===== config.mk =====
export PLATFORM = ihp-sg13g2
export DESIGN_NAME = reg_bank_arbiter
export DESIGN_NICKNAME = d
export VERILOG_FILES = /design/src/rtl/reg_bank_arbiter.sv
export SDC_FILE = /design/constraint.sdc
export NUM_CORES = 1
export LEC_CHECK = 0
export CAP_MARGIN = 30
export CORE_MARGIN = 24
export CORE_UTILIZATION = 55
export DETAILED_ROUTE_END_ITERATION = 10
export DONT_BUFFER_PORTS = 1
export GPL_ROUTABILITY_DRIVEN = 0
export PLACE_DENSITY_LB_ADDON = 0.25
export SYNTH_ARGS = -nofsm -noshare
export SYNTH_HDL_FRONTEND = slang
export SYNTH_SLANG_ARGS = --single-unit
export TNS_END_PERCENT = 30

===== constraint.sdc =====
create_clock -name clk -period 3.5 [get_ports clk]
set_clock_uncertainty 0.05 [all_clocks]
set_input_delay 0.175 -clock clk [delete_from_list [all_inputs] [get_ports clk]]
set_output_delay 0.175 -clock clk [all_outputs]
set_load 0.01 [all_outputs]

===== src/rtl/reg_bank_arbiter.sv =====
// reg_bank_arbiter: two-requester round-robin arbiter in front of a single-port
// register bank. One transaction is in flight at a time: accept, strobe the
// bank, wait out the read latency, then return a one-cycle response to the owner.
// Optional feature: define ARB_LOCK_EN to add req0_lock/req1_lock, which let an
// owner keep exclusive grant until it issues a lock=0 request.
module reg_bank_arbiter #(
  parameter int ADDR_W   = 8,
  parameter int DATA_W   = 8,
  parameter int NUM_REGS = 16,
  parameter int RD_LAT   = 1
) (
  input  logic              clk,
  input  logic              rst,
  input  logic              req0_valid,
  input  logic              req0_we,
  input  logic [ADDR_W-1:0] req0_addr,
  input  logic [DATA_W-1:0] req0_wdata,
  output logic              req0_ready,
  output logic              req0_rsp_valid,
  output logic              req0_rsp_err,
  output logic [DATA_W-1:0] req0_rdata,
  input  logic              req1_valid,
  input  logic              req1_we,
  input  logic [ADDR_W-1:0] req1_addr,
  input  logic [DATA_W-1:0] req1_wdata,
  output logic              req1_ready,
  output logic              req1_rsp_valid,
  output logic              req1_rsp_err,
  output logic [DATA_W-1:0] req1_rdata,
`ifdef ARB_LOCK_EN
  input  logic              req0_lock,
  input  logic              req1_lock,
`endif
  output logic              bank_en,
  output logic              bank_we,
  output logic [ADDR_W-1:0] bank_addr,
  output logic [DATA_W-1:0] bank_wdata,
  input  logic [DATA_W-1:0] bank_rdata
);

  localparam logic [1:0] S_IDLE  = 2'd0;
  localparam logic [1:0] S_ISSUE = 2'd1;
  localparam logic [1:0] S_WAIT  = 2'd2;
  localparam logic [1:0] S_RESP  = 2'd3;

  localparam int CNT_W = (RD_LAT > 1) ? $clog2(RD_LAT) : 1;
  localparam logic [CNT_W-1:0]  WAIT_LAST    = CNT_W'(RD_LAT - 1);
  // One extra bit so NUM_REGS == 2**ADDR_W is still representable.
  localparam logic [ADDR_W:0]   NUM_REGS_EXT = (ADDR_W + 1)'(NUM_REGS);

  logic [1:0]        state_q, state_d;
  logic              rr_ptr_q, rr_ptr_d;
  logic              owner_q, owner_d;
  logic              we_q, we_d;
  logic [ADDR_W-1:0] addr_q, addr_d;
  logic [DATA_W-1:0] wdata_q, wdata_d;
  logic              err_q, err_d;
  logic [DATA_W-1:0] rdata_q, rdata_d;
  logic [CNT_W-1:0]  cnt_q, cnt_d;
  logic              lock_req_q, lock_req_d;
  logic              lock_active_q, lock_active_d;

  logic winner;
  logic in_range;
  logic issue_hit;
  logic resp0, resp1;
  logic win_lock;

`ifdef ARB_LOCK_EN
  assign win_lock = winner ? req1_lock : req0_lock;
`else
  assign win_lock = 1'b0;
`endif

  // Winner selection: rr_ptr breaks ties; while locked, rr_ptr holds the owner
  // and is the only candidate.
  always_comb begin
    if ((req0_valid && req1_valid) || lock_active_q) winner = rr_ptr_q;
    else if (req1_valid)                             winner = 1'b1;
    else                                             winner = 1'b0;
  end

  assign req0_ready = !rst && (state_q == S_IDLE) && req0_valid && !winner;
  assign req1_ready = !rst && (state_q == S_IDLE) && req1_valid &&  winner;

  assign in_range  = {1'b0, addr_q} < NUM_REGS_EXT;
  assign issue_hit = (state_q == S_ISSUE) && in_range;

  assign bank_en    = issue_hit;
  assign bank_we    = issue_hit && we_q;
  assign bank_addr  = issue_hit ? addr_q  : '0;
  assign bank_wdata = issue_hit ? wdata_q : '0;

  assign resp0 = (state_q == S_RESP) && !owner_q;
  assign resp1 = (state_q == S_RESP) &&  owner_q;

  assign req0_rsp_valid = resp0;
  assign req0_rsp_err   = resp0 && err_q;
  assign req0_rdata     = resp0 ? rdata_q : '0;
  assign req1_rsp_valid = resp1;
  assign req1_rsp_err   = resp1 && err_q;
  assign req1_rdata     = resp1 ? rdata_q : '0;

  // Transaction FSM and request latch: next-state values.
  always_comb begin
    // NOTE: every signal gets a hold default first so no path infers a latch.
    state_d       = state_q;
    rr_ptr_d      = rr_ptr_q;
    owner_d       = owner_q;
    we_d          = we_q;
    addr_d        = addr_q;
    wdata_d       = wdata_q;
    err_d         = err_q;
    rdata_d       = rdata_q;
    cnt_d         = cnt_q;
    lock_req_d    = lock_req_q;
    lock_active_d = lock_active_q;
    case (state_q)
      S_IDLE: begin
        if (req0_ready || req1_ready) begin
          owner_d    = winner;
          we_d       = winner ? req1_we    : req0_we;
          addr_d     = winner ? req1_addr  : req0_addr;
          wdata_d    = winner ? req1_wdata : req0_wdata;
          lock_req_d = win_lock;
          err_d      = 1'b0;
          rdata_d    = '0;
          state_d    = S_ISSUE;
        end
      end
      S_ISSUE: begin
        if (!in_range) begin
          err_d   = 1'b1;
          state_d = S_RESP;
        end else if (we_q) begin
          state_d = S_RESP;
        end else begin
          cnt_d   = WAIT_LAST;
          state_d = S_WAIT;
        end
      end
      S_WAIT: begin
        if (cnt_q == '0) begin
          rdata_d = bank_rdata;
          state_d = S_RESP;
        end else begin
          cnt_d = cnt_q - CNT_W'(1);
        end
      end
      S_RESP: begin
        lock_active_d = lock_req_q;
        rr_ptr_d      = lock_req_q ? owner_q : !owner_q;
        state_d       = S_IDLE;
      end
      default: state_d = S_IDLE;
    endcase
  end

  // State registers; reset drops any in-flight transaction and clears the lock.
  always_ff @(posedge clk or posedge rst) begin
    if (rst) begin
      state_q       <= S_IDLE;
      rr_ptr_q      <= 1'b0;
      owner_q       <= 1'b0;
      we_q          <= 1'b0;
      addr_q        <= '0;
      wdata_q       <= '0;
      err_q         <= 1'b0;
      rdata_q       <= '0;
      cnt_q         <= '0;
      lock_req_q    <= 1'b0;
      lock_active_q <= 1'b0;
    end else begin
      // NOTE: non-blocking assignments so all flops update from the same pre-edge values.
      state_q       <= state_d;
      rr_ptr_q      <= rr_ptr_d;
      owner_q       <= owner_d;
      we_q          <= we_d;
      addr_q        <= addr_d;
      wdata_q       <= wdata_d;
      err_q         <= err_d;
      rdata_q       <= rdata_d;
      cnt_q         <= cnt_d;
      lock_req_q    <= lock_req_d;
      lock_active_q <= lock_active_d;
    end
  end

endmodule


### Yosys cells after proc, flatten, opt, wreduce, memory -nomap -nowiden

Index checks and enable logic that the tools add are counted.

| word-level totals | value |
|---|---|
| bits in registers | 31 |
| output and inout port bits | 40 |
| word-level logic and storage cells | 68 |

| cells by class | value |
|---|---|
| add/sub/neg operators | 1 |
| $lt $le $gt $ge | 1 |
| eq/ne operators | 8 |
| mux-type cells | 24 |
| reductions and logical operators | 25 |

Operator list:

| operator | number |
|---|---|
| 8-bit two-way mux | 8 |
| 8-bit case mux with 2 select lines | 1 |
| 1-bit logical AND | 12 |
| 1-bit two-way mux | 10 |
| 3-bit AND reduction | 3 |
| 8-bit by 5-bit less-than comparator with 1-bit output (second input constant) | 1 |
| 2-bit inequality test (second input constant) | 4 |
| 2-bit case mux with 4 select lines | 1 |
| 2-bit nonzero test | 3 |
| 2-bit == test (second input constant) | 2 |
| 2-bit two-way mux | 2 |
| 1-bit case mux with 2 select lines | 2 |
| 2-bit AND reduction | 2 |
| 1-bit logical NOT | 3 |
| 2-bit by 1-bit == test with 1-bit output (second input constant) | 1 |
| 2-bit logical NOT | 1 |
| 2-bit by 1-bit inequality test with 1-bit output (second input constant) | 1 |
| 1-bit logical OR | 1 |
| 1-bit subtractor (second input constant) | 1 |

### Logic depth before layout (Yosys ltp)

Gate-level depths: netlist of run 1.

| depth | value |
|---|---|
| word-level depth | 7 |
| mapped depth | 7 |

### Worst setup path before layout of run 1

OpenSTA, ideal clock, no wires.

| timing | value |
|---|---|
| kind | input port to flip-flop |
| from | in rst |
| to | reg rdata_q[0] |
| library setup time | 119 ps |
| data arrival time | 1117 ps |
| path slack | 2214 ps |
| stages on the path | 5 |
| path buffers | 1 |
| cells stage by stage | inv_1 > a21oi_1 > or2_1 > buf_2 > a21o_1 |

| on the way | value |
|---|---|
| longest elaborated chain between the ends | 7 |
| elaborated cells on any way between the ends | 9 |

RTL lines:

| what | RTL line | source |
|---|---|---|
| start: declaration | 13 | `input logic rst,` |
| 1-bit logical NOT (no source line) (*) | - |  |
| 1-bit logical AND (*) | 83, 84 |  |
| 1-bit logical AND, on equally long branches (2 in a row) | 83, 84 |  |
| 1-bit logical OR (*) | 120 | `if (req0_ready \|\| req1_ready) begin` |
| 2-bit by 1-bit inequality test with 1-bit output (no source line) (*) | - |  |
| 3-bit AND reduction (no source line) (*) | - |  |
| end signal: assignment | 182 | `rdata_q <= rdata_d;` |
| end: declaration | 58 | `logic [DATA_W-1:0] rdata_q, rdata_d;` |

Mark *: on every way between the ends. The rest lies on a longest branch, timed or not.
A chain may end at the register's enable or synchronous reset.

### Worst setup path in the final report of run 1

| timing | value |
|---|---|
| from | reg addr_q[7] |
| to | out bank_wdata[6] |

| on the way | value |
|---|---|
| longest elaborated chain between the ends | 3 |

RTL lines:

| what | RTL line | source |
|---|---|---|
| start: declaration | 55 | `logic [ADDR_W-1:0] addr_q, addr_d;` |
| start signal: assignment | 179 | `addr_q <= addr_d;` |
| 8-bit by 5-bit less-than comparator with 1-bit output | 86 | `assign in_range = {1'b0, addr_q} < NUM_REGS_EXT;` |
| 1-bit logical AND | 87 | `assign issue_hit = (state_q == S_ISSUE) && in_range;` |
| 8-bit two-way mux | 92 | `assign bank_wdata = issue_hit ? wdata_q : '0;` |
| end: declaration | 37 | `output logic [DATA_W-1:0] bank_wdata,` |

Every way passes these cells.

==> results.sh, run 1 <==
export IMPL_setup_viol=0
export IMPL_placed_area_mm2=0.00301
export IMPL_core_rowCount=19
export IMPL_min_path_cells=2
export IMPL_cts_root_buf="buf_4"
export IMPL_comb_power_share=0.252
export IMPL_numCtsBuffers=9
export IMPL_rrSetupSlack_ns=2.36
export IMPL_p_int_mw=0.876
export IMPL_groute_usage_overall=0.0648
export IMPL_coreArea_mm2=0.00531
export IMPL_area_delta_synth_final_pct=3.46
export IMPL_initial_core_util=0.573
export IMPL_num_io_pins=86
export IMPL_grt_max_degree=21
export IMPL_h_tree_depth=3
export IMPL_fmax_mhz=698
export IMPL_layout_nets=253
export IMPL_cap_violations=0
export IMPL_synth_cells=191
export IMPL_nFillCells=290
export IMPL_status="completed"
export IMPL_pwr_share_clk=0.146
export IMPL_drive_gt1_frac=0.0773
export IMPL_synth_area_leaders="dfrbpq_1, and2_1, nand3b_1"
export IMPL_avgViaCountPerCell=6.32
export IMPL_synth_top_cell_by_area="dfrbpq_1"
export IMPL_avgSynthCellArea_um2=15.9
export IMPL_ir_drop_v=0.00243
export IMPL_slew_violations=0
export IMPL_cpMostUsedCell="buf_1"
export IMPL_power_density_mw_per_mm2=375
export IMPL_hold_slack_ns=0.0331
export IMPL_drc=0
export IMPL_grt_pass1_wl_um=9960
export IMPL_drtPass1Iterations=4
export IMPL_post_cts_setup_buffers=0
export IMPL_ys_warn_count=1
export IMPL_busiest_layer="Metal2"
export IMPL_overflow=0
export IMPL_end_kind="output port"
export IMPL_power_switching_mw=0.306
export IMPL_critPathMaxFanout=8
export IMPL_synth_top_area_frac=0.483
export IMPL_power_leakage_nw=149
export IMPL_cts_sinks=30
export IMPL_antenna_found_initial=0
export IMPL_use_metal4=0
export IMPL_cts_resized=0
export IMPL_finalHoldViolCount=0
export IMPL_layout_setup_ws_ns=2.07
export IMPL_die_w_um=122
export IMPL_cts_buffer_depth=2
export IMPL_insertion_delay_ns=0.21
export IMPL_dp_slack_ns=2.31
export IMPL_crit_reg2reg_launch="rr_ptr_q"
export IMPL_slew_headroom=0.850
export IMPL_portBuffers=0
export IMPL_rsz0062_at_grt="false"
export IMPL_p_seq_frac=0.602
export IMPL_hold_buffers=0
export IMPL_diodes=0
export IMPL_dp_hpwl_um=5910
export IMPL_post_drt_wl_per_cell_um=33.8
export IMPL_critical_path_required_ns=3.27
export IMPL_criticalPathCategory="flip-flop to output port"
export IMPL_use_metal2=0.164
export IMPL_period_minus_slack_ns=1.43
export IMPL_syn_area_mm2=0.00304
export IMPL_dieArea_mm2=0.0150
export IMPL_wl_um=7000
export IMPL_num_vias=1309
export IMPL_cp_slowest_cell="nand4_1"
export IMPL_ant_nets=0
export IMPL_final_common_cell="dfrbpq_1"
export IMPL_worst_pin_slew_ns=0.377
export IMPL_r2r_end="wdata_q[0]"
export IMPL_yosysUniqueCellTypes=27
export IMPL_max_stage_delay_ns=0.24
export IMPL_use_metal3=0.102
export IMPL_hold_end="owner_q"
export IMPL_total_power_mw=1.18
export IMPL_clkTransAtPathRegs_ns=0.04
export IMPL_final_setup_tns_ns=0
export IMPL_n_tap_cell=0
export IMPL_final_cell_mix="dfrbpq_1, and2_1, inv_1"
export IMPL_grt_pass1_vias=1349
export IMPL_worstPathCellList="inv_1 -> nand4_1 -> buf_1 -> buf_1 -> nor3_1"
export IMPL_sw_frac_of_total=0.259
export IMPL_start_kind="flip-flop"
export IMPL_reg2reg_depth=4
export IMPL_arrival_ns=1.21
export IMPL_fin_crit_sh=0.409
export IMPL_design_area_mm2=0.00315
export IMPL_ys_seq_elements=30
export IMPL_tritoncts="built"
export IMPL_worstHoldStart="req1_valid"
export IMPL_die_height_um=122
export IMPL_ys_seq_area_frac=0.483
export IMPL_drt_iter0_markers=59
export IMPL_hold_path_class="input port to flip-flop"
export IMPL_drv_fanout=0
-- power by group through the flow --
stage / registers (mW) / clock network (mW) / logic [mW]
3_5_place_dp: 0.716 / 0 / 0.299
6_report: 0.711 / 0.173 / 0.298
5_1_grt: 0.724 / 0.191 / 0.336
2_1_floorplan: 0.704 / 0 / 0.241
4_1_cts: 0.712 / 0.175 / 0.301
3_3_place_gp: 0.711 / 0 / 0.288
-- cell families (layout without fill, tap and decap cells) --
group | count (synthesis) | in the layout | synth area share
and+or+nand+nor | 74 | 74 | 0.246
AOI/OAI and AO/OA | 48 | 48 | 0.164
buffers and inverters | 38 | 51 | 0.104
DFF | 30 | 30 | 0.483
other | 1 | 4 | 0.00239
-- worst max path at each step --
stage	slack, ns	cells past startpoint	endpoint	from
after floorplan	2.21	5	rdata_q[0]	rst
after global placement	2.35	5	bank_addr[1]	addr_q[7]
after detailed placement	2.31	5	bank_addr[1]	addr_q[7]
after CTS	2.07	5	bank_addr[1]	addr_q[7]
after global routing	1.95	5	bank_wdata[2]	addr_q[6]
final	2.07	5	bank_wdata[6]	addr_q[7]
-- sequential cells by signal (all words and copies together), names as in the netlist --
| signal | flops |
|---|---|
| rdata_q | 8 |
| state_q | 2 |
| wdata_q | 8 |
| owner_q | 1 |
| rr_ptr_q | 1 |
| addr_q | 8 |
| we_q | 1 |
| err_q | 1 |
-- synthesized netlist by cell type --
cell	n
nand2_1	1
nand2b_1	2
inv_4	1
buf_8	1
nand4_1	1
nor3_2	1
nor2_1	3
a21oi_1	3
buf_4	1
a22oi_1	17
nor2b_1	2
nand3b_1	17
buf_1	9
buf_16	1
tielo	1
dfrbpq_1	30
nor3_1	13
nor4_1	1
nand2_2	2
inv_1	19
and2_1	26
buf_2	6
or2_1	2
o21ai_1	19
and3_2	2
a21o_1	9
nor2_2	1
-- worst max-delay path, delay by kind of cell, from the launching register on --
family,cells,cell delay [ns]
buf+inv,3,0.36
flops,1,0.17
simple gates,2,0.46
-- final cells by class --
class	count	area, um^2	share of cell area
clock buffer	9	131	0.0415
sequential	30	1470	0.467
clock inverter	2	10.9	0.00346
inverter	20	114	0.0363
tie	4	29.0	0.00922
timing repair buffer	20	145	0.0461
multi-input combinational	122	1250	0.397
-- through the flow --
stage / std cells / utilization
after detailed placement: 196 / 0.566
after floorplan: 194 / -
final: 207 / 0.593
after CTS: 207 / 0.593
after global placement: 196 / 0.566
after global routing: 207 / 0.593
-- per-layer routing --
layer	vias up	wire length, um
Metal4	0	46
Metal1	696	-
Metal5	-	0
Metal2	595	3680
Metal3	18	3270
(Power assumes the default switching activity.)
==> inputs of run 2 (changes only) <==
Clock period 3.5 ns to 1.5 ns, I/O delays scaled along.
==> results.sh, run 2 (synthesis gave the netlist of run 1 again) <==
export IMPL_multi_input_area_mm2=0.00125
export IMPL_status="completed"
export IMPL_die_w_um=122
export IMPL_power_leakage_nw=131
export IMPL_hold_path_class="input port to flip-flop"
export IMPL_power_density_mw_per_mm2=794
export IMPL_critPathMaxFanout=7
export IMPL_min_path_cells=2
export IMPL_drv_fanout=0
export IMPL_final_setup_tns_ns=0
export IMPL_coreArea_mm2=0.00531
export IMPL_power_switching_mw=0.750
export IMPL_final_common_cell="dfrbpq_1"
export IMPL_pwr_share_clk=0.145
export IMPL_cts_root_buf="buf_4"
export IMPL_nFillCells=257
export IMPL_final_util=0.679
export IMPL_max_stage_delay_ns=0.29
export IMPL_comb_power_share=0.274
export IMPL_slew_violations=0
export IMPL_reg2reg_depth=5
export IMPL_grt_pass1_wl_um=11000
export IMPL_drt_iter0_markers=97
export IMPL_placed_area_mm2=0.00301
export IMPL_die_height_um=122
export IMPL_n_tap_cell=0
export IMPL_rrSetupSlack_ns=0.23
export IMPL_core_rowCount=19
export IMPL_period_minus_slack_ns=1.29
export IMPL_r2r_end="we_q"
export IMPL_p_seq_frac=0.581
export IMPL_final_cell_mix="dfrbpq_1, dlygate4sd3_1, and2_1"
export IMPL_p_int_mw=2.11
export IMPL_total_power_mw=2.86
export IMPL_rsz0062_at_grt="false"
export IMPL_cts_buffer_depth=2
export IMPL_dieArea_mm2=0.0150
export IMPL_initial_core_util=0.573
export IMPL_wl_um=7670
export IMPL_clkTransAtPathRegs_ns=0.04
export IMPL_critical_path_required_ns=1.37
export IMPL_regArea_mm2=0.00147
export IMPL_hold_end="wdata_q[0]"
export IMPL_h_tree_depth=3
export IMPL_fmax_mhz=775
export IMPL_grt_pass1_vias=1505
export IMPL_portBuffers=0
export IMPL_fin_crit_sh=0.860
export IMPL_criticalPathCategory="flip-flop to output port"
export IMPL_end_kind="output port"
export IMPL_area_delta_synth_final_pct=18.4
export IMPL_crit_reg2reg_launch="rr_ptr_q"
export IMPL_num_vias=1483
export IMPL_num_io_pins=86
export IMPL_cts_sinks=30
export IMPL_dp_hpwl_um=5920
export IMPL_antenna_found_initial=0
export IMPL_drive_gt1_frac=0.0678
export IMPL_numCtsBuffers=9
export IMPL_sw_frac_of_total=0.262
export IMPL_design_area_mm2=0.00360
export IMPL_worstPathCellList="inv_1 -> nand4_1 -> buf_1 -> nor3_1"
export IMPL_reg_top3="addr_q x8, rdata_q x8, wdata_q x8"
export IMPL_grt_max_degree=21
export IMPL_ant_nets=0
export IMPL_diodes=0
export IMPL_dpl_cell_count=196
export IMPL_layout_setup_ws_ns=0.210
export IMPL_hold_slack_ns=0.0138
export IMPL_cp_slowest_cell="nand4_1"
export IMPL_avgViaCountPerCell=6.28
export IMPL_arrival_ns=1.17
export IMPL_ir_drop_v=0.00516
export IMPL_drtPass1Iterations=4
export IMPL_finalNonFillerCells=236
export IMPL_setup_viol=0
export IMPL_drc=0
export IMPL_tritoncts="built"
export IMPL_layout_nets=282
export IMPL_worstSetupStartpoint="addr_q[7]"
export IMPL_slew_headroom=0.875
export IMPL_groute_usage_overall=0.0712
export IMPL_dp_slack_ns=0.434
export IMPL_finalHoldViolCount=0
export IMPL_overflow=0
export IMPL_insertion_delay_ns=0.21
export IMPL_worst_pin_slew_ns=0.312
export IMPL_start_kind="flip-flop"
export IMPL_worstHoldStart="req1_wdata[0]"
export IMPL_post_drt_wl_per_cell_um=32.5
export IMPL_cap_violations=0
[run 2: cell count changes in the layout (fill, tap and decap cells not counted), sizes merged]
cell / before / now
dlygate4sd3: 0 / 27
buf: 29 / 31
[run 2: how the worst max path moves through the flow]
stage,end
finish,bank_wdata[6]
global route,bank_wdata[5]
CTS,we_q
detailed placement,wdata_q[0]
global placement,addr_q[5]
floorplan,rdata_q[0]
[run 2: power by group through the flow]
stage,Sequential [mW],Clock [mW],Combinational [mW]
after floorplan,1.64,0,0.562
after global placement,1.66,0,0.667
after detailed placement,1.67,0,0.696
after CTS,1.66,0.419,0.770
after global routing,1.69,0.455,0.868
final,1.66,0.416,0.782
[run 2: critical path, delay by kind of cell (launching register included)]
family,cells,cell delay (ns)
buffers and inverters,2,0.26
flip-flops,1,0.18
AND/OR/NAND/NOR,2,0.50
[run 2: metal layers]
| metal | share of wire | vias up | track usage | wire, um |
|---|---|---|---|---|
| Metal1 | - | 753 | - | - |
| Metal2 | 0.53 | 706 | 0.186 | 4050 |
| Metal3 | 0.45 | 24 | 0.108 | 3480 |
| Metal4 | 0.019 | 0 | 0.000648 | 149 |
| Metal5 | 0 | - | 0 | 0 |
[run 2: final cells by class]
type                            instances  area share
Sequential cell                        30       0.408
Multi-Input combinational cell        122       0.346
Timing Repair Buffer                   49       0.167
Clock buffer                            9      0.0363
Inverter                               20      0.0317
Tie cell                                4     0.00806
Clock inverter                          2     0.00302
[run 2: what timing repair did]
action | CTS | global route
setup endpoints to repair | 0 | 1
endpoints found under the hold margin | 24 | 1
setup buffers | 0 | 2
gates resized for setup | 0 | 0
hold buffers | 26 | 1
==> inputs of run 3 (changes only) <==
Settings changed: GPL_TIMING_DRIVEN set to 0, REMOVE_ABC_BUFFERS set to 1.
==> results.sh, run 3 (synthesis gave the netlist of run 1 again) <==
export IMPL_status="completed"
export IMPL_setup_viol=0
export IMPL_critPathMaxFanout=8
export IMPL_power_leakage_nw=136
export IMPL_ir_drop_v=0.00316
export IMPL_drt_iter0_markers=110
export IMPL_h_tree_depth=3
export IMPL_period_minus_slack_ns=1.32
export IMPL_regArea_mm2=0.00147
export IMPL_hold_slack_ns=0.0183
export IMPL_reg_top3="addr_q x8, rdata_q x8, wdata_q x8"
export IMPL_end_kind="flip-flop"
export IMPL_post_cts_setup_buffers=0
export IMPL_post_drt_wl_per_cell_um=31.7
export IMPL_wl_um=7480
export IMPL_dieArea_mm2=0.0150
export IMPL_n_tap_cell=0
export IMPL_grt_max_degree=21
export IMPL_final_cell_mix="dfrbpq_1, and2_1, dlygate4sd3_1"
export IMPL_nFillCells=238
export IMPL_drv_fanout=0
export IMPL_clkTransAtPathRegs_ns=0.04
export IMPL_diodes=0
export IMPL_avgViaCountPerCell=6.33
export IMPL_coreArea_mm2=0.00531
export IMPL_rsz0062_at_grt="false"
export IMPL_power_switching_mw=0.737
export IMPL_num_io_pins=86
export IMPL_cap_violations=0
export IMPL_num_vias=1495
export IMPL_max_stage_delay_ns=0.23
export IMPL_fmax_mhz=755
export IMPL_grt_pass1_vias=1588
export IMPL_cts_sinks=30
export IMPL_cpMostUsedCell="buf_2"
export IMPL_initial_core_util=0.573
export IMPL_cp_slowest_cell="dfrbpq_1"
export IMPL_groute_usage_overall=0.0718
export IMPL_overflow=0
export IMPL_power_density_mw_per_mm2=785
export IMPL_area_delta_synth_final_pct=18.3
export IMPL_cts_root_buf="buf_4"
export IMPL_total_power_mw=2.83
export IMPL_drc=0
export IMPL_worst_pin_slew_ns=0.318
export IMPL_hold_path_class="input port to flip-flop"
export IMPL_p_seq_frac=0.588
export IMPL_portBuffers=0
export IMPL_comb_power_share=0.268
export IMPL_dp_hpwl_um=5910
export IMPL_criticalPathCategory="flip-flop to flip-flop"
export IMPL_worstPathCellList="nor3_2 -> buf_1 -> buf_2 -> nand2_2 -> buf_2 -> buf_2 -> a21o_1"
export IMPL_finalHoldViolCount=0
export IMPL_die_height_um=122
export IMPL_cts_buffer_depth=2
export IMPL_layout_nets=282
export IMPL_ant_nets=0
export IMPL_drtPass1Iterations=4
export IMPL_slew_headroom=0.873
export IMPL_p_int_mw=2.09
export IMPL_grt_pass1_wl_um=11300
export IMPL_final_common_cell="dfrbpq_1"
export IMPL_core_rowCount=19
export IMPL_insertion_delay_ns=0.21
export IMPL_fin_crit_sh=0.883
export IMPL_drive_gt1_frac=0.0805
export IMPL_numCtsBuffers=9
export IMPL_slew_violations=0
export IMPL_critical_path_required_ns=1.55
export IMPL_critical_path_buf_inv_count=4
export IMPL_arrival_ns=1.37
export IMPL_tritoncts="built"
export IMPL_cpLargestDelayFamily="buffers and inverters"
export IMPL_die_w_um=122
export IMPL_antenna_found_initial=0
export IMPL_multi_input_area_mm2=0.00125
export IMPL_pwr_share_clk=0.144
export IMPL_sw_frac_of_total=0.261
export IMPL_start_kind="flip-flop"
## run 3: cell count changes in the layout (fill, tap and decap cells not counted), sizes merged
cell / delta
buf: +1
dlygate4sd3: -1
## run 3: path summary, 6_finish.rpt
kind | start | end | slack [ns] | cells after the start
worst max-delay path | state_q[0] | err_q | 0.18 | 7
worst min-delay path | req0_valid | addr_q[6] | 0.02 | 3
worst max register to register | state_q[0] | err_q | 0.18 | 7
worst min register to register | wdata_q[3] | wdata_q[3] | 0.24 | 2
max in group asynchronous | rst | state_q[0] | 0.80 | 4
min in group asynchronous | rst | rr_ptr_q | 0.07 | 2
## run 3: power by group through the flow
stage	Combinational (mW)	Sequential, mW	Clock [mW]
final	0.758	1.66	0.407
after global routing	0.853	1.69	0.452
after CTS	0.751	1.66	0.417
after detailed placement	0.709	1.67	0
after global placement	0.615	1.66	0
after floorplan	0.498	1.64	0
## run 3: per-stage QoR
stage	TNS [ns]	utilization	std cells	area, um^2	setup WS [ns]
after detailed placement	0	0.570	199	3030	0.0219
after global placement	-0.195	0.539	176	2860	-0.0377
after CTS	0	0.677	236	3590	0.00543
after floorplan	0	-	176	2860	0.283
final	0	0.678	236	3600	0.175
after global routing	0	0.678	236	3600	0.0381
## run 3: area by class of cell
cell class	instances	share of cell area
clock buffer	9	0.0363
sequential	30	0.408
timing repair buffer	49	0.166
clock inverter	2	0.00302
tie	4	0.00806
multi-input combinational	122	0.347
inverter	20	0.0318
## run 3: timing repair
item | in CTS | in global routing
gates resized for setup | 0 | 3
hold buffers | 26 | 0
setup endpoints to repair | 0 | 8
hold endpoints to repair | 26 | 0
## run 3: worst reg2reg max path: cells and delay by family, from the launching register on
kind                   cells  stage delay, ns
AND/OR/NAND/NOR            2            0.20
AO/OA/AOI/OAI              1            0.13
buffers and inverters      4            0.60
flip-flops                 1            0.23
## run 3: layer usage
layer | wire, um | global-route usage | up-vias
Metal4 | 235 | 0 | 3
Metal1 | - | - | 757
Metal2 | 3750 | 0.183 | 684
Metal5 | 32 | 0 | -
Metal3 | 3460 | 0.112 | 51
